File: config.mk
export PLATFORM = asap7
export DESIGN_NAME = buzzer_tone_gen
export DESIGN_NICKNAME = d
export VERILOG_FILES = /design/src/rtl/buzzer_tone_gen.sv
export SDC_FILE = /design/constraint.sdc
export NUM_CORES = 1
export LEC_CHECK = 0
export BUFFER_PORTS_ARGS = -buffer_cell BUFx4_ASAP7_75t_R
export CORE_UTILIZATION = 45
export CORNER = TC
export CTS_CLUSTER_SIZE = 16
export DETAILED_ROUTE_END_ITERATION = 12
export PLACE_DENSITY_LB_ADDON = 0.15
export SYNTH_ARGS = -nofsm -noshare
export SYNTH_HDL_FRONTEND = slang
export SYNTH_SLANG_ARGS = --single-unit
File: constraint.sdc
# times in ps, capacitances in fF
create_clock -name sys_clk -period 550 [get_ports sys_clk]
set_input_delay 27.5 -clock sys_clk [delete_from_list [all_inputs] [get_ports sys_clk]]
set_output_delay 27.5 -clock sys_clk [all_outputs]
set_load 1 [all_outputs]
File: src/rtl/buzzer_tone_gen.sv
`default_nettype none
// ============================================================================
//  Module   : buzzer_tone_gen
//  Brief    : N_CH independent buzzer channels. Each channel synchronises its
//             trigger pin and then either follows it as a gate (continuous
//             tone while held) or fires a fixed burst of BEEP_COUNT beeps on
//             a rising edge. The tone is a 50% square wave whose half-period
//             is set per channel. A global mute returns every channel to idle.
//  Revision : 1.0 - initial release
// ============================================================================
module buzzer_tone_gen #(
    parameter int N_CH       = 2,
    parameter int DIV_W      = 16,
    parameter int TIME_W     = 24,
    parameter int BEEP_COUNT = 3,
    parameter int ON_CYCLES  = 10_000_000,
    parameter int OFF_CYCLES = 10_000_000
) (
    input  logic                    sys_clk,
    input  logic                    reset_rtl_0,
    input  logic [N_CH-1:0]         trig,
    input  logic [N_CH-1:0]         mode,
    input  logic [N_CH*DIV_W-1:0]   half_period,
    input  logic                    mute,
    output logic [N_CH-1:0]         buzzer,
    output logic [N_CH-1:0]         busy,
    output logic                    buzzer_any
);

    // ------------------------------------------------------------------------
    // Channel state encoding
    // ------------------------------------------------------------------------
    localparam logic [1:0] ST_IDLE      = 2'd0;
    localparam logic [1:0] ST_TONE      = 2'd1;
    localparam logic [1:0] ST_BURST_ON  = 2'd2;
    localparam logic [1:0] ST_BURST_OFF = 2'd3;

    // Beep counter only has to reach BEEP_COUNT-1.
    localparam int BEEP_W = (BEEP_COUNT > 1) ? $clog2(BEEP_COUNT) : 1;

    // Terminal counts: a phase lasting N clocks ends when the timer shows N-1.
    localparam logic [TIME_W-1:0] ON_LAST   = TIME_W'(ON_CYCLES - 1);
    localparam logic [TIME_W-1:0] OFF_LAST  = TIME_W'(OFF_CYCLES - 1);
    localparam logic [BEEP_W-1:0] BEEP_LAST = BEEP_W'(BEEP_COUNT - 1);

    genvar gi;
    generate
        for (gi = 0; gi < N_CH; gi++) begin : g_ch

            // Trigger synchroniser (s1, s2) and edge-detect history (s3)
            logic              s1_q;
            logic              s2_q;
            logic              s3_q;

            // Channel FSM and its counters
            logic [1:0]        state_q;
            logic [1:0]        state_d;
            logic [DIV_W-1:0]  div_q;
            logic [DIV_W-1:0]  div_d;
            logic              tone_q;
            logic              tone_d;
            logic [TIME_W-1:0] timer_q;
            logic [TIME_W-1:0] timer_d;
            logic [BEEP_W-1:0] beep_q;
            logic [BEEP_W-1:0] beep_d;

            // Registered outputs, computed from the next state so that they
            // change on the same edge as the FSM.
            logic              buzzer_q;
            logic              buzzer_d;
            logic              busy_q;
            logic              busy_d;

            logic [DIV_W-1:0]  w_hp;
            logic              w_rise;
            logic              w_wrap;

            assign w_hp   = half_period[gi*DIV_W +: DIV_W];
            assign w_rise = s2_q & ~s3_q;

            // div >= hp-1 written as div+1 >= hp, one bit wider, so that
            // hp = 0 cannot underflow. A shrinking hp that falls below the
            // current count still wraps on the very next edge.
            assign w_wrap = ({1'b0, div_q} + (DIV_W + 1)'(1)) >= {1'b0, w_hp};

            // Metastability synchroniser plus one history flop for edge detect.
            // Mute deliberately does not touch these so a held gate can resume.
            always_ff @(posedge sys_clk or negedge reset_rtl_0) begin
                if (!reset_rtl_0) begin
                    s1_q <= 1'b0;
                    s2_q <= 1'b0;
                    s3_q <= 1'b0;
                end else begin
                    s1_q <= trig[gi];
                    s2_q <= s1_q;
                    s3_q <= s2_q;
                end
            end

            // Next-state logic: mode select in IDLE, tone divider, burst timing.
            always_comb begin
                state_d = state_q;
                div_d   = div_q;
                tone_d  = tone_q;
                timer_d = timer_q;
                beep_d  = beep_q;

                if (mute) begin
                    // Global abort wins over any simultaneous gate or rise.
                    state_d = ST_IDLE;
                    div_d   = '0;
                    tone_d  = 1'b0;
                    timer_d = '0;
                    beep_d  = '0;
                end else begin
                    case (state_q)
                        ST_IDLE: begin
                            // mode is only looked at here; it is ignored once
                            // a tone or burst is under way.
                            if (!mode[gi]) begin
                                if (s2_q) begin
                                    state_d = ST_TONE;
                                    div_d   = '0;
                                    tone_d  = 1'b1;
                                end
                            end else if (w_rise) begin
                                state_d = ST_BURST_ON;
                                div_d   = '0;
                                tone_d  = 1'b1;
                                timer_d = '0;
                                beep_d  = '0;
                            end
                        end

                        ST_TONE: begin
                            if (!s2_q) begin
                                state_d = ST_IDLE;
                                div_d   = '0;
                                tone_d  = 1'b0;
                            end else if (w_wrap) begin
                                div_d  = '0;
                                tone_d = ~tone_q;
                            end else begin
                                div_d = div_q + DIV_W'(1);
                            end
                        end

                        ST_BURST_ON: begin
                            if (timer_q == ON_LAST) begin
                                state_d = ST_BURST_OFF;
                                timer_d = '0;
                                div_d   = '0;
                                tone_d  = 1'b0;
                            end else begin
                                timer_d = timer_q + TIME_W'(1);
                                if (w_wrap) begin
                                    div_d  = '0;
                                    tone_d = ~tone_q;
                                end else begin
                                    div_d = div_q + DIV_W'(1);
                                end
                            end
                        end

                        ST_BURST_OFF: begin
                            if (timer_q == OFF_LAST) begin
                                timer_d = '0;
                                if (beep_q == BEEP_LAST) begin
                                    // Last silence done: burst complete.
                                    state_d = ST_IDLE;
                                    beep_d  = '0;
                                end else begin
                                    // Next beep restarts the tone phase.
                                    state_d = ST_BURST_ON;
                                    beep_d  = beep_q + BEEP_W'(1);
                                    div_d   = '0;
                                    tone_d  = 1'b1;
                                end
                            end else begin
                                timer_d = timer_q + TIME_W'(1);
                            end
                        end

                        default: begin
                            state_d = ST_IDLE;
                            div_d   = '0;
                            tone_d  = 1'b0;
                            timer_d = '0;
                            beep_d  = '0;
                        end
                    endcase
                end

                // Sound only while a tone phase is active, tone is high and
                // the divider is configured (hp = 0 means silent).
                buzzer_d = tone_d & (w_hp != '0) &
                           ((state_d == ST_TONE) || (state_d == ST_BURST_ON));
                busy_d   = (state_d != ST_IDLE);
            end

            // Channel state registers, cleared asynchronously.
            always_ff @(posedge sys_clk or negedge reset_rtl_0) begin
                if (!reset_rtl_0) begin
                    state_q  <= ST_IDLE;
                    div_q    <= '0;
                    tone_q   <= 1'b0;
                    timer_q  <= '0;
                    beep_q   <= '0;
                    buzzer_q <= 1'b0;
                    busy_q   <= 1'b0;
                end else begin
                    state_q  <= state_d;
                    div_q    <= div_d;
                    tone_q   <= tone_d;
                    timer_q  <= timer_d;
                    beep_q   <= beep_d;
                    buzzer_q <= buzzer_d;
                    busy_q   <= busy_d;
                end
            end

            assign buzzer[gi] = buzzer_q;
            assign busy[gi]   = busy_q;
        end
    endgenerate

    // Combined indicator for a single shared sounder.
    assign buzzer_any = |buzzer;

endmodule
`default_nettype wire

File: asap7_excerpts/config.mk
# Excerpt of asap7/config.mk
# The design's config.mk overrides what is set with ?=.
export DONT_USE_CELLS          = *x1p*_ASAP7* *xp*_ASAP7*
export DONT_USE_CELLS          += SDF* ICG*
export PLACE_DENSITY ?= 0.60
export MIN_ROUTING_LAYER       ?= M2
export MIN_CLK_ROUTING_LAYER   ?= M4
export MAX_ROUTING_LAYER       ?= M7
File: asap7_excerpts/tech.lef
# Excerpt of asap7/lef/asap7_tech_1x_201209.lef
LAYER M1
  TYPE ROUTING ;
  DIRECTION VERTICAL ;
  PITCH 0.036 ;
  WIDTH 0.018 ;
END M1
LAYER M2
  TYPE ROUTING ;
  DIRECTION HORIZONTAL ;
  WIDTH 0.018 ;
  PITCH 0.045 0.036 ;
END M2
LAYER M3
  TYPE ROUTING ;
  DIRECTION VERTICAL ;
  PITCH 0.036 ;
  WIDTH 0.018 ;
END M3
LAYER M4
  TYPE ROUTING ;
  DIRECTION HORIZONTAL ;
  PITCH 0.048 ;
  WIDTH 0.024 ;
END M4
LAYER M5
  TYPE ROUTING ;
  DIRECTION VERTICAL ;
  PITCH 0.048 ;
  WIDTH 0.024 ;
END M5
LAYER M6
  TYPE ROUTING ;
  DIRECTION HORIZONTAL ;
  PITCH 0.064 ;
  WIDTH 0.032 ;
END M6
LAYER M7
  TYPE ROUTING ;
  DIRECTION VERTICAL ;
  PITCH 0.064 ;
  WIDTH 0.032 ;
  TYPE ROUTING ;
  DIRECTION VERTICAL ;
END M7
# Excerpt of asap7/lef/asap7sc7p5t_28_R_1x_220121a.lef
SITE asap7sc7p5t
  CLASS CORE ;
  SIZE 0.054 BY 0.270 ;
END asap7sc7p5t
File: asap7_excerpts/setRC.tcl
# Excerpt of asap7/setRC.tcl
# Resistance in kohm and capacitance in fF, per um of wire. Final timing uses extracted values instead.
set_layer_rc -layer M2 -resistance 4.62311E-02 -capacitance 1.84542E-01
set_layer_rc -layer M3 -resistance 3.63251E-02 -capacitance 1.53955E-01
set_layer_rc -layer M4 -resistance 2.03083E-02 -capacitance 1.89434E-01
set_layer_rc -layer M5 -resistance 1.93005E-02 -capacitance 1.71593E-01
set_layer_rc -layer M6 -resistance 1.18619E-02 -capacitance 1.76146E-01
set_layer_rc -layer M7 -resistance 1.25311E-02 -capacitance 1.47030E-01
set_wire_rc -signal -resistance 3.23151E-02 -capacitance 1.73323E-01
set_wire_rc -clock -resistance 5.13971E-02 -capacitance 1.44549E-01
File: asap7_excerpts/cells.lib
/* Parts of the Liberty data used for synthesis and timing (excerpt, values as in the source). It
   holds, for a selection of cell families, the type with the most instances after synthesis (run
   1). It also covers part of the worst setup path after synthesis (run 1). Some of that path's arcs
   have their delay table, in full. Of an arc's conditions, only those that set its delay on the
   path are kept. Further tables are examples, with their first few index points only. All files
   have the units and conditions of the first. Other cells, attributes and tables are omitted. */
/* asap7/lib/NLDM/asap7sc7p5t_AO_RVT_TT_nldm_211120.lib.gz */
library (asap7sc7p5t_AO_RVT_TT_nldm_211120) {
  delay_model : table_lookup;
  capacitive_load_unit (1,ff);
  leakage_power_unit : "1pW";
  time_unit : "1ps";
  voltage_unit : "1V";
  nom_temperature : 25;
  nom_voltage : 0.7;
  operating_conditions (PVT_0P7V_25C) {
    process : 1;
    temperature : 25;
    voltage : 0.7;
  }
  lu_table_template (delay_template_7x7_x1) {
    variable_1 : input_net_transition;
    variable_2 : total_output_net_capacitance;
  }
  cell (AO22x2_ASAP7_75t_R) {
    area : 0.1458;
    pin (Y) {
      direction : output;
      function : "(A1 * A2) + (B1 * B2)";
      timing () {
        related_pin : "B1";
        timing_sense : positive_unate;
        timing_type : combinational;
        when : "(!A1 * A2 * B2)";
        cell_rise (delay_template_7x7_x1) {
          index_1 ("5, 10, 20, 40, 80, 160, 320");
          index_2 ("1.44, 2.88, 5.76, 11.52, 23.04, 46.08, 92.16");
          values ( \
            "21.3248, 25.1231, 31.6145, 43.4623, 66.4446, 112.094, 203.264", \
            "22.4769, 26.2704, 32.7632, 44.6156, 67.5952, 113.249, 204.421", \
            "24.7333, 28.515, 35.0039, 46.8737, 69.8594, 115.52, 206.691", \
            "28.6439, 32.4983, 39.0616, 50.9652, 73.9681, 119.626, 210.8", \
            "34.4513, 38.4863, 45.1496, 57.1777, 80.3242, 125.954, 217.155", \
            "42.6985, 46.9419, 53.8046, 65.9556, 89.0804, 135.143, 226.14", \
            "53.1023, 57.7281, 65.1228, 77.529, 100.741, 146.367, 237.832" \
          );
        }
      }
    }
    pin (A1) {
      direction : input;
      capacitance : 0.510194;
    }
    pin (A2) {
      direction : input;
      capacitance : 0.558678;
    }
    pin (B1) {
      direction : input;
      capacitance : 0.546109;
    }
    pin (B2) {
      direction : input;
      capacitance : 0.584891;
    }
  }
}
/* asap7/lib/NLDM/asap7sc7p5t_INVBUF_RVT_TT_nldm_220122.lib.gz */
library (asap7sc7p5t_INVBUF_RVT_TT_nldm_211120) {
  lu_table_template (delay_template_7x7_x1) {
    variable_1 : input_net_transition;
    variable_2 : total_output_net_capacitance;
  }
  cell (BUFx6f_ASAP7_75t_R) {
    area : 0.1458;
    pin (Y) {
      direction : output;
      function : "A";
      timing () {
        related_pin : "A";
        timing_sense : positive_unate;
        timing_type : combinational;
        cell_fall (delay_template_7x7_x1) {
          index_1 ("5, 10, 20, 40, 80, 160, 320");
          index_2 ("2.88, 5.76, 11.52, 23.04, 46.08, 92.16, 184.32");
          values ( \
            "15.8558, 18.1043, 21.8641, 28.5753, 41.4033, 66.7055, 117.228", \
            "17.6858, 19.9362, 23.7036, 30.4251, 43.2495, 68.5685, 119.083", \
            "21.2604, 23.4789, 27.2467, 33.9522, 46.7578, 72.028, 122.543", \
            "27.2737, 29.6023, 33.501, 40.2615, 53.0502, 78.4474, 128.971", \
            "35.5785, 38.1133, 42.1747, 49.1103, 61.9839, 87.2891, 137.748", \
            "46.8189, 49.6562, 54.0969, 61.3466, 74.2953, 99.6163, 150.213", \
            "62.2754, 65.5446, 70.569, 78.3292, 91.6669, 116.761, 167" \
          );
        }
      }
    }
    pin (A) {
      direction : input;
      capacitance : 1.20287;
    }
  }
  cell (INVx1_ASAP7_75t_R) {
    area : 0.04374;
    leakage_power () {
      value : 51.1588;
    }
    pin (Y) {
      direction : output;
      function : "!A";
    }
    pin (A) {
      direction : input;
      capacitance : 0.619928;
    }
  }
}
/* asap7/lib/NLDM/asap7sc7p5t_OA_RVT_TT_nldm_211120.lib.gz */
library (asap7sc7p5t_OA_RVT_TT_nldm_211120) {
  lu_table_template (delay_template_7x7_x1) {
    variable_1 : input_net_transition;
    variable_2 : total_output_net_capacitance;
  }
  cell (OA211x2_ASAP7_75t_R) {
    area : 0.11664;
    pin (Y) {
      direction : output;
      function : "(A1 * B * C) + (A2 * B * C)";
      timing () {
        related_pin : "B";
        timing_sense : positive_unate;
        timing_type : combinational;
        when : "(A1 * A2 * C)";
        cell_fall (delay_template_7x7_x1) {
          index_1 ("5, 10, 20, 40, 80, 160, 320");
          index_2 ("1.44, 2.88, 5.76, 11.52, 23.04, 46.08, 92.16");
          values ( \
            "35.09, 39.0991, 45.5272, 56.2338, 75.6081, 113.393, 188.486", \
            "36.8354, 40.8781, 47.2683, 57.9714, 77.4708, 115.231, 190.341", \
            "40.1358, 44.159, 50.5925, 61.3056, 80.8182, 118.601, 193.693", \
            "47.7278, 51.6978, 58.1822, 68.9126, 88.4301, 126.244, 201.343", \
            "61.6576, 65.7377, 72.195, 82.9658, 102.491, 140.269, 215.308", \
            "82.877, 87.5061, 94.5731, 105.796, 125.486, 163.275, 238.28", \
            "113.474, 118.779, 126.622, 138.773, 158.961, 196.839, 271.905" \
          );
        }
      }
    }
    pin (A1) {
      direction : input;
      capacitance : 0.488092;
    }
    pin (A2) {
      direction : input;
      capacitance : 0.516908;
    }
    pin (B) {
      direction : input;
      capacitance : 0.393812;
    }
    pin (C) {
      direction : input;
      capacitance : 0.404454;
    }
  }
}
/* asap7/lib/NLDM/asap7sc7p5t_SEQ_RVT_TT_nldm_220123.lib */
library (asap7sc7p5t_SEQ_RVT_TT_nldm_220123) {
  power_lut_template (passive_power_template_7x1) {
    variable_1 : input_transition_time;
  }
  cell (DFFASRHQNx1_ASAP7_75t_R) {
    area : 0.37908;
    leakage_power () {
      value : 288.555;
    }
    pin (QN) {
      direction : output;
      function : "IQN";
    }
    pin (CLK) {
      direction : input;
      capacitance : 0.462899;
      internal_power () {
        when : "(!D * !RESETN * !SETN * !QN)";
        rise_power (passive_power_template_7x1) {
          index_1 ("5, 10, 20");
          values ( \
            "0.267014, 0.264108, 0.259228" \
          );
        }
      }
    }
    pin (D) {
      direction : input;
      capacitance : 0.561679;
    }
    pin (RESETN) {
      direction : input;
      capacitance : 0.73979;
    }
    pin (SETN) {
      direction : input;
      capacitance : 1.07945;
    }
    ff (IQN,IQNN) {
      clear : "!SETN";
      clocked_on : "CLK";
      next_state : "!D";
      preset : "!RESETN";
    }
  }
}
/* asap7/lib/NLDM/asap7sc7p5t_SIMPLE_RVT_TT_nldm_211120.lib.gz */
library (asap7sc7p5t_SIMPLE_RVT_TT_nldm_211120) {
  cell (AND3x1_ASAP7_75t_R) {
    area : 0.08748;
    leakage_power () {
      value : 100.76;
    }
    pin (Y) {
      direction : output;
      function : "(A * B * C)";
    }
    pin (A) {
      direction : input;
      capacitance : 0.589755;
    }
    pin (B) {
      direction : input;
      capacitance : 0.553015;
    }
    pin (C) {
      direction : input;
      capacitance : 0.55229;
    }
  }
  cell (NAND2x1_ASAP7_75t_R) {
    area : 0.08748;
    leakage_power () {
      value : 91.2355;
    }
    pin (Y) {
      direction : output;
      function : "(!A) + (!B)";
    }
    pin (A) {
      direction : input;
      capacitance : 0.990183;
    }
    pin (B) {
      direction : input;
      capacitance : 0.990331;
    }
  }
  cell (OR3x1_ASAP7_75t_R) {
    area : 0.08748;
    leakage_power () {
      value : 98.7865;
    }
    pin (Y) {
      direction : output;
      function : "(A) + (B) + (C)";
    }
    pin (A) {
      direction : input;
      capacitance : 0.591509;
    }
    pin (B) {
      direction : input;
      capacitance : 0.553062;
    }
    pin (C) {
      direction : input;
      capacitance : 0.553348;
    }
  }
}
# Use of the excerpt's cells after synthesis (run 1)
# synth_cell_usage
cell_type,count,area_um2
DFFASRHQNx1,100,37.908
INVx1,76,3.324
AND3x1,56,4.899
NAND2x1,52,4.549
OR3x1,51,4.461
OA211x2,23,2.683
AO22x2,7,1.021
BUFx6f,5,0.729
types not in the excerpt (35),386,42.967
all cells,756,102.541

# Slew, load and delay along the worst setup path after synthesis (run 1)
# Ideal clock, no wire load.
# synth_launch
path_type,reg-to-reg
launch_clock_arrival_ps,0.0
# synth_path_arcs
cell_type,pins,edge_in_out,in_slew_ps,fanout,load_cap_fF,cell_delay_ps,t_out_ps
DFFASRHQNx1,CLK to QN,rise to fall,0.0,1,1.20,54.5,54.5
BUFx6f,A to Y,fall to fall,25.6,10,7.05,26.0,80.5
OR3x2,B to Y,fall to fall,13.1,6,5.17,45.6,126.1
OR4x1,C to Y,fall to fall,27.3,2,1.67,45.6,171.7
BUFx6f,A to Y,fall to fall,21.1,10,8.28,25.5,197.2
OA211x2,C to Y,fall to fall,14.3,1,0.58,37.7,234.9
OA21x2,A2 to Y,fall to fall,12.7,2,0.77,24.3,259.2
OA211x2,C to Y,fall to fall,9.1,1,0.39,35.4,294.6
OA211x2,B to Y,fall to fall,12.0,1,0.88,35.9,330.5
AOI211x1,B to Y,fall to rise,13.7,4,2.63,26.3,356.9
BUFx6f,A to Y,rise to rise,42.8,10,5.49,27.4,384.3
AO32x1,A2 to Y,rise to rise,13.4,1,0.55,23.7,408.0
AO22x2,B1 to Y,rise to rise,12.8,1,0.56,20.8,428.8
# synth_capture
arrival_ps,428.8
t_required_ps,531.1
slack_ps,102.3

==> impl_metrics.toml, run 1 <==
[outcome]
outcome = "complete, no violations"

[setup_path]
setup.worst_path.end_class = "register"
critPathKind = "reg2reg"
crit_chain = "OR5x1 > BUFx3 > OR3x1 > AO21x1 > OA211x2 > AO21x1 > AO211x2 > AO21x1 > BUFx3 > AO31x2 > AO22x1"
rrSetupSlack_ps = 45
cp_slowest_cell = "OR5x1"
slowest_delay_ps = 93
cp_max_fo = 13
cp-start-kind = "register"
cp.arrival_ps = 570
critical_path_required_ps = 615
cpMostUsedCell = "AO21x1"
rr_worst_depth = 11

[route]
drt_iter0_markers = 201
post-route-drc-count = 0
wl_m3_um = 1020
dr.pass1.iters = 4
wl_per_cell_um = 1.92
totalWireLength_um = 1950
wl_m2_um = 752
dr_wl_m4_um = 124
ant_nets = 0
vias_per_cell = 7.39
vias = 7478

[clock_tree]
cts_tree = "built"
cts_max_level = 3
clock_latency_ps = 70
clk_path_buf_depth = 2
cts-root-buf = "BUFx4"
cts-buffers-inserted = 9
cts_resized = 0
path_clk_slew_ps = 32
cts_sinks = 100

[yosys]
syn_avg_cell_area_um2 = 0.136
async_flop_share = 1.00
yosysTopAreaCell = "DFFASRHQNx1"
synthTopCellsByArea = "DFFASRHQNx1, AND3x1, NAND2x1"
synth_flop_cell = "DFFASRHQNx1"
netlist_area_um2 = 103
synth-seq-cells = 100
ys_warn_count = 1
yosysMostFrequentCell = "DFFASRHQNx1"
yosysSeqAreaShare = 0.370
synthDistinctLibCells = 43
synth_top_area_share = 0.370
synthCells = 756
synthTopCellsByCount = "DFFASRHQNx1, INVx1, AND3x1"

[timing]
setup_viol = 0
hold_slack_ps = 0.834
final_max_slew_viol_count = 0
min_period_ps = 505
max-slew-margin-rel = 0.291
max_slew.worst_pin.slew_ps = 227
hold_viol_final = 0
fin_crit_sh = 0.919
setup_ws_ps = 44.7
clock.fmax_mhz = 1980
setup_tns_ps = 0
rsz0062_at_grt = "no"
fin_skew_ps = 6.87

[floorplanning]
die_height_um = 17.1
io_pins = 44
core-area_um2 = 224
rows = 55
die_area_um2 = 292
start_util = 0.458
die_w_um = 17.1

[place]
pre_cts_ws_ps = 48.5
gp_congestion = 0.566
placed_area_um2 = 113
io_buffers = 43
place_hpwl_um = 1440

[finish]
area_delta_synth_final_pct = 12.8
drive_above_1_share = 0.290
final_area_um2 = 116
fin_util = 0.517
nets = 936
diodes = 0

[job]
max_cap_violations = 0

[hold_path]
hold_class = "in2async"

[global_route]
grt_usage = 0.0832
gr-total-overflow = 0
grt_pass1_vias = 7027
grt_pass1_wl_um = 3200
grt_max_degree = 61

[power_and_ir_drop]
p_leak_nw = 83.2
irDropWorstVdd_mv = 1.21
power.density_mw_per_mm2 = 2900
==> critical path, delay by kind of cell, from the launching register on <==
| family | cells | cell delay, ps |
|---|---|---|
| buffers and inverters | 2 | 88 |
| DFF | 1 | 84 |
| AOI/OAI and AO/OA | 7 | 201 |
| and+or+nand+nor | 2 | 124 |
==> logic make-up after synthesis <==
logic type / count (synthesis) / share of synthesized area
buf+inv: 115 / 0.0651
compound gates: 182 / 0.222
fa+ha+maj: 4 / 0.00512
flops: 100 / 0.370
xor+xnor: 26 / 0.0409
simple gates: 328 / 0.297
other cells: 1 / 0.000427
==> placed cells by master, fill, tap and decap left out, drive strengths merged, types with 12 or more instances in the layout <==
master	netlist	final
DFFASRHQN	100	100
TIEHI	1	100
BUF	39	80
INV	76	79
AND3	56	56
OR3	53	53
NAND2	52	52
AO21	39	39
OR2	36	36
AND2	36	36
NOR2	34	34
OR4	25	25
OAI21	25	25
OA21	24	24
OA211	23	23
AO32	15	15
XNOR2	14	14
AO22	13	13
XOR2	12	12
==> through the flow <==
step,cells,power [W]
2_1_floorplan,855,0.000196
3_3_place_gp,986,0.000216
3_5_place_dp,986,0.000217
4_1_cts,1012,0.000338
5_1_grt,1012,0.000348
6_report,1012,0.000335
==> state kept, by name, indices dropped and copies added, names as in the netlist <==
name,cells
g_ch.s3_q,2
g_ch.beep_q,4
g_ch.busy_q,2
g_ch.state_q,4
g_ch.s2_q,2
g_ch.div_q,32
g_ch.s1_q,2
g_ch.timer_q,48
g_ch.buzzer_q,2
g_ch.tone_q,2
==> layout make-up <==
| type | count | area, um2 |
|---|---|---|
| Tap cell | 110 | 3.21 |
| Clock inverter | 6 | 1.30 |
| Tie cell | 100 | 4.37 |
| Timing Repair Buffer | 70 | 6.60 |
| Multi-Input combinational cell | 540 | 57.9 |
| Clock buffer | 10 | 0.991 |
| Sequential cell | 100 | 37.9 |
| Fill cell | 1165 | 108 |
| Inverter | 76 | 3.32 |
==> path summary, 6_finish.rpt <==
check,start,end
worst max register to register,g_ch[0].div_q[1]$_DFFE_PN0P_,g_ch[0].div_q[15]$_DFFE_PN0P_
max in group asynchronous,reset_rtl_0,g_ch[1].timer_q[7]$_DFFE_PN0P_
min in group sys_clk,mute,g_ch[0].state_q[1]$_DFF_PN0_
worst min register to register,g_ch[1].s1_q$_DFF_PN0_,g_ch[1].s2_q$_DFF_PN0_
worst max-delay path,g_ch[0].div_q[1]$_DFFE_PN0P_,g_ch[0].div_q[15]$_DFFE_PN0P_
worst min-delay path,reset_rtl_0,g_ch[0].div_q[10]$_DFFE_PN0P_
==> metal layers <==
metal  global-route usage  vias to the layer above  part of all wire
M6                      0                        0                 0
M4                 0.0180                       45             0.064
M5                 0.0202                        0             0.022
M7                      0                        -                 0
M3                  0.176                      334              0.53
M2                  0.191                     4229              0.39
M1                      -                     2870                 -
==> power by group <==
| group | total, W | leakage (nW) | internal [W] | switching [W] |
|---|---|---|---|---|
| registers | 0.000135 | 14.5 | 0.000129 | 0.00000557 |
| clock network | 0.000121 | 1.99 | 0.0000394 | 0.0000817 |
| logic | 0.0000789 | 66.7 | 0.0000346 | 0.0000442 |
| total | 0.000335 | 83.2 | 0.000203 | 0.000131 |
==> repair_timing <==
action                    CTS  global route
setup buffers               0             0
hold endpoints to repair   69             0
hold buffers               10             0
Power figures use the tool's default switching activity.
==> run 2: changes to the inputs <==
--- a/config.mk
+++ b/config.mk
@@ -11,6 +11,7 @@
 export CTS_CLUSTER_SIZE = 16
 export DETAILED_ROUTE_END_ITERATION = 12
 export PLACE_DENSITY_LB_ADDON = 0.15
+export SKIP_LAST_GASP = 1
 export SYNTH_ARGS = -nofsm -noshare
 export SYNTH_HDL_FRONTEND = slang
 export SYNTH_SLANG_ARGS = --single-unit
==> constraint.sdc (replaced) <==
# times in ps, capacitances in fF
create_clock -name sys_clk -period 455 [get_ports sys_clk]
set_input_delay 22.75 -clock sys_clk [delete_from_list [all_inputs] [get_ports sys_clk]]
set_output_delay 22.75 -clock sys_clk [all_outputs]
set_load 1 [all_outputs]
==> run 2 against run 1 <==
- the flow now finishes with violations (negative hold slack)
- critical path depth unchanged
- clock skew is 0.29 ps lower
- worst hold slack got worse by 19 ps
- via count increased by 2.3%
- clock power increased by 27%
- wire length increased by 2.2%
- clock-buffer cell count stayed put
- flip-flop and latch count stayed put
- power grew 24%
- critical endpoint is now g_ch[1].div_q[5]$_DFFE_PN0P_
- highest routed layer unchanged
==> impl_metrics.toml, run 2 (synthesis gave the netlist of run 1 again) <==
[finish]
reg.largest.list = "g_ch.timer_q (48), g_ch.div_q (32)"
drive_above_1_share = 0.327
largest_register = "g_ch.timer_q"
most-common-layout-cells = "DFFASRHQNx1, TIEHIx1, INVx1, BUFx3, AND3x1"
diodes = 0
area_delta_synth_final_pct = 17.0
final_area_um2 = 120
n_fill_cell = 1181
final-instance-count-excl-fill = 1059
largest_register_ffs = 48
nets = 983

[route]
totalWireLength_um = 1990
dr.pass1.iters = 4
drt_iter0_markers = 186
post-route-drc-count = 0
vias_per_cell = 7.22
ant_nets = 0
vias = 7649
wl_per_cell_um = 1.88

[outcome]
violations = "negative hold slack"
outcome = "finished, violations left"

[place]
place_hpwl_um = 1490
placed_area_um2 = 116
dp_cells = 1025
io_buffers = 43
gp_congestion = 0.572

[setup_path]
cp_max_fo = 10
crit_chain = "OR4x1 > BUFx3 > OR3x1 > OA21x2 > OA211x2 > AND4x1 > OA211x2 > AOI211x1 > BUFx3 > OA211x2 > AO21x1"
critPathKind = "reg2reg"
cpMostUsedCell = "OA211x2"
cp.arrival_ps = 496
cp-start-kind = "register"
setup.worst_path.end_class = "register"
path_delay_family = "compound AO/OA/AOI/OAI gates"
critical_path_required_ps = 506
reg2reg_from = "g_ch[1].div_q[2]$_DFFE_PN0P_"
cp.buffers_inverters = 2
slowest_delay_ps = 66
cp_slowest_cell = "DFFASRHQNx1"
crit_path_start = "g_ch[1].div_q[2]$_DFFE_PN0P_"

[clock_tree]
cts_max_level = 3
cts-root-buf = "BUFx4"
cts_sinks = 100
clk_path_buf_depth = 2
cts_tree = "built"
clock_latency_ps = 70
cts-buffers-inserted = 9
path_clk_slew_ps = 32

[floorplanning]
io_pins = 44
die_height_um = 17.1
start_util = 0.458
die_area_um2 = 292
die_w_um = 17.1
rows = 55
core-area_um2 = 224

[timing]
max-slew-margin-rel = 0.0582
rsz0062_at_grt = "yes"
hold_slack_ps = -18.5
final_max_slew_viol_count = 0
max_slew.worst_pin.slew_ps = 301
setup_viol = 0
fin_skew_ps = 6.58
clock.fmax_mhz = 2250
hold_viol_final = 4
setup_tns_ps = 0
fin_crit_sh = 0.977
min_period_ps = 445

[global_route]
grt_pass1_vias = 7161
grt_pass1_wl_um = 3280
gr-total-overflow = 0
grt_usage = 0.0847
grt_max_degree = 85

[power_and_ir_drop]
irDropWorstVdd_mv = 1.77
p_leak_nw = 93.6
power.density_mw_per_mm2 = 3460

[hold_path]
hold_class = "in2async"

[job]
max_cap_violations = 0
==> run 2: cell types whose count changed in the layout (fill, tap and decap cells not counted), sizes merged <==
cell,before,now
INV,79,80
BUF,80,127
CKINVDC,3,2
==> run 2: report_power, final <==
group | total (W) | leakage [nW] | internal, W | switching (W)
combinational | 0.000101 | 77.0 | 0.0000445 | 0.0000561
clock | 0.000154 | 2.22 | 0.0000544 | 0.0000993
sequential | 0.000161 | 14.5 | 0.000156 | 0.00000480
total | 0.000415 | 93.6 | 0.000255 | 0.000160
==> run 2: what timing repair did <==
action                                  CTS  global route
pin swaps                                 1             6
gates cloned                              0             0
setup buffers                             1             7
gates resized for setup                   0             4
endpoints found under the setup margin    2            26
hold endpoints to repair                 53             1
hold buffers                              9             1
==> run 2: final cells by class <==
cell class,count,area (um2),area share
Clock inverter,6,1.09,0.00912
Timing Repair Buffer,117,10.9,0.0913
Clock buffer,10,1.12,0.00936
Tie cell,100,4.37,0.0365
Tap cell,110,3.21,0.0267
Inverter,76,3.32,0.0277
Sequential cell,100,37.9,0.316
Multi-Input combinational cell,540,58.0,0.483
==> run 2: stage by stage <==
step                      setup WS, ps  power (W)   util
after floorplan                   7.32   0.000237      -
after global placement            9.04   0.000264  0.519
after detailed placement          2.14   0.000265  0.519
after CTS                         2.58   0.000418  0.532
after global routing             -2.28   0.000432  0.536
final                             10.4   0.000415  0.536
==> run 2: path summary, 6_finish.rpt <==
check                                            endpoint  slack [ps]  cells past startpoint
max in group asynchronous  g_ch[1].timer_q[1]$_DFFE_PN0P_         313                      3
setup / recovery             g_ch[1].div_q[5]$_DFFE_PN0P_          10                     11
min in group sys_clk         g_ch[0].state_q[0]$_DFF_PN0_           4                      5
hold reg to reg                    g_ch[0].s2_q$_DFF_PN0_          45                      1
setup reg to reg             g_ch[1].div_q[5]$_DFFE_PN0P_          10                     11
hold / removal              g_ch[0].div_q[13]$_DFFE_PN0P_         -18                      2
==> run 2: layer usage <==
layer,GRT usage,routed length [um]
M2,0.191,754
M3,0.183,1060
M4,0.0183,134
M5,0.0178,40
M6,0,0
M7,0,0
==> run 3: changes to the inputs <==
==> constraint.sdc (replaced) <==
# times in ps, capacitances in fF
create_clock -name sys_clk -period 360 [get_ports sys_clk]
set_input_delay 18 -clock sys_clk [delete_from_list [all_inputs] [get_ports sys_clk]]
set_output_delay 18 -clock sys_clk [all_outputs]
set_load 1 [all_outputs]
==> run 3 against run 2 <==
- the run ends with negative setup slack unresolved
- core utilization rose by 4.5 points
- design area increased by 8.3%
- non-clock buffer count rose by 114
- clock skew is 1.3 ps lower
- wire length up 7.8%
- power is 25% higher
- clock-buffer cell count increased by 1
- setup slack worse by 110 ps
- flip-flop and latch count unchanged
- critical path depth did not move
- cell count is 11% higher
==> impl_metrics.toml, run 3 (synthesis gave the netlist of run 1 again) <==
[outcome]
outcome = "finished, violations left"
violations = "negative setup slack"

[floorplanning]
io_pins = 44
start_util = 0.458
die_area_um2 = 292
die_w_um = 17.1
rows = 55
core-area_um2 = 224
die_height_um = 17.1

[place]
gp_congestion = 0.596
io_buffers = 43
place_hpwl_um = 1610
pre_cts_ws_ps = -88.5

[route]
vias = 8241
wl_m3_um = 1110
totalWireLength_um = 2140
dr.pass1.iters = 4
post-route-drc-count = 0
wl_per_cell_um = 1.82
vias_per_cell = 7.02
ant_nets = 0
wl_m2_um = 835
dr_wl_m4_um = 160
drt_iter0_markers = 196

[finish]
area_delta_synth_final_pct = 26.7
reg.largest.list = "g_ch.timer_q (48), g_ch.div_q (32)"
largest_register = "g_ch.timer_q"
largest_register_ffs = 48
drive_above_1_share = 0.404
nets = 1098
layout_commonest_cell = "BUFx3"
diodes = 0
most-common-layout-cells = "BUFx3, DFFASRHQNx1, TIEHIx1, INVx1, AND3x1"

[setup_path]
slowest_delay_ps = 64
path_delay_family = "simple AND/OR/NAND/NOR gates"
cp-start-kind = "register"
crit_chain = "OR4x1 > OR4x1 > BUFx3 > OR3x1 > AO21x1 > AND4x1 > OA211x2 > AOI211x1 > BUFx3 > OA211x2 > AO21x2"
setup.worst_path.end_class = "register"
cp.buffers_inverters = 2
cp_slowest_cell = "DFFASRHQNx1"
rr_worst_depth = 11
timing.rr.end = "g_ch[1].div_q[9]$_DFFE_PN0P_"
cp.arrival_ps = 505
rrSetupSlack_ps = -97
critical_path_required_ps = 409
reg2reg_from = "g_ch[1].div_q[3]$_DFFE_PN0P_"
critPathKind = "reg2reg"
cp_max_fo = 6

[timing]
rsz0062_at_grt = "yes"
fin_skew_ps = 5.26
min_period_ps = 457
setup_ws_ps = -96.8
hold_viol_final = 0
max-slew-margin-rel = 0.139
clock.fmax_mhz = 2190
setup_viol = 46
max_slew.worst_pin.slew_ps = 276
setup_tns_ps = -2795
fin_crit_sh = 1.27
final_max_slew_viol_count = 0

[global_route]
m3_usage = 0.190
m2_usage = 0.217
grt-busiest-layer = "M2"
grt_pass1_vias = 7723
m4_usage = 0.0157
grt_pass1_wl_um = 3530
grt_max_degree = 53
gr-total-overflow = 0
grt_usage = 0.0909

[clock_tree]
cts-buffers-inserted = 9
cts_sinks = 100
path_clk_slew_ps = 30
cts-root-buf = "BUFx4"
clock_latency_ps = 67
cts_max_level = 3
clk_path_buf_depth = 2
cts_tree = "built"

[hold_path]
hold_class = "in2async"

[power_and_ir_drop]
irDropWorstVdd_mv = 1.88
p_leak_nw = 116
power.density_mw_per_mm2 = 4000

[job]
max_cap_violations = 0
-- run 3: changes by cell type in the layout (fill, tap and decap cells not counted), moves of 2 or more --
cell / change
INVx3: +2
AO22x1: -3
BUFx3: +108
BUFx2: +2
AO22x2: +3
CKINVDCx6p67: -2
BUFx6f: +5
AND2x4: +2
-- run 3: per-stage QoR --
stage	hold slack, ps	instance area [um2]	cells	util	power (W)
floorplan	-3.16	107	855	-	0.000300
detailed placement	30.6	125	1126	0.560	0.000346
finish	5.18	130	1174	0.581	0.000520
CTS	2.84	129	1168	0.578	0.000523
global route	0.259	130	1174	0.581	0.000541
global placement	30.7	125	1126	0.560	0.000344
-- run 3: worst min-delay path, delay by kind of cell --
kind,cells,cell delay (ps)
buffers and inverters,4,85
-- run 3: cell type report --
| cell class | count | area (um2) |
|---|---|---|
| Timing Repair Buffer | 231 | 21.2 |
| Clock buffer | 11 | 1.17 |
| Fill cell | 1198 | 93.8 |
| Sequential cell | 100 | 37.9 |
| Tie cell | 100 | 4.37 |
| Multi-Input combinational cell | 541 | 58.3 |
| Tap cell | 110 | 3.21 |
| Inverter | 76 | 3.32 |
| Clock inverter | 5 | 0.437 |
-- run 3: metal layers --
| layer | part of all wire | vias to the layer above |
|---|---|---|
| M1 | - | 3195 |
| M2 | 0.39 | 4607 |
| M3 | 0.52 | 397 |
| M4 | 0.075 | 42 |
| M5 | 0.019 | 0 |
| M6 | 0 | 0 |
| M7 | 0 | - |
-- run 3: power by group --
part           switching [W]  internal (W)
Combinational      0.0000753     0.0000662
Sequential        0.00000458      0.000198
Clock               0.000112     0.0000645
-- run 3: how the worst max path moves through the flow --
stage | start | endpoint | slack [ps] | cells after the start
finish | g_ch[1].div_q[3]$_DFFE_PN0P_ | g_ch[1].div_q[9]$_DFFE_PN0P_ | -97 | 11
global route | g_ch[1].div_q[3]$_DFFE_PN0P_ | g_ch[1].div_q[9]$_DFFE_PN0P_ | -107 | 11
CTS | g_ch[1].div_q[0]$_DFFE_PN0P_ | g_ch[1].div_q[8]$_DFFE_PN0P_ | -89 | 11
detailed placement | g_ch[1].div_q[3]$_DFFE_PN0P_ | g_ch[1].div_q[10]$_DFFE_PN0P_ | -88 | 11
global placement | g_ch[1].div_q[3]$_DFFE_PN0P_ | g_ch[1].div_q[3]$_DFFE_PN0P_ | -80 | 11
floorplan | g_ch[1].div_q[5]$_DFFE_PN0P_ | g_ch[1].div_q[15]$_DFFE_PN0P_ | -86 | 12
-- run 3: what timing repair did --
item	CTS	global route
hold buffers	11	0
pin swaps	30	13
cloned	5	0
setup buffers	10	7
setup endpoints to repair	47	51
gates resized for setup	14	1
hold endpoints to repair	56	0
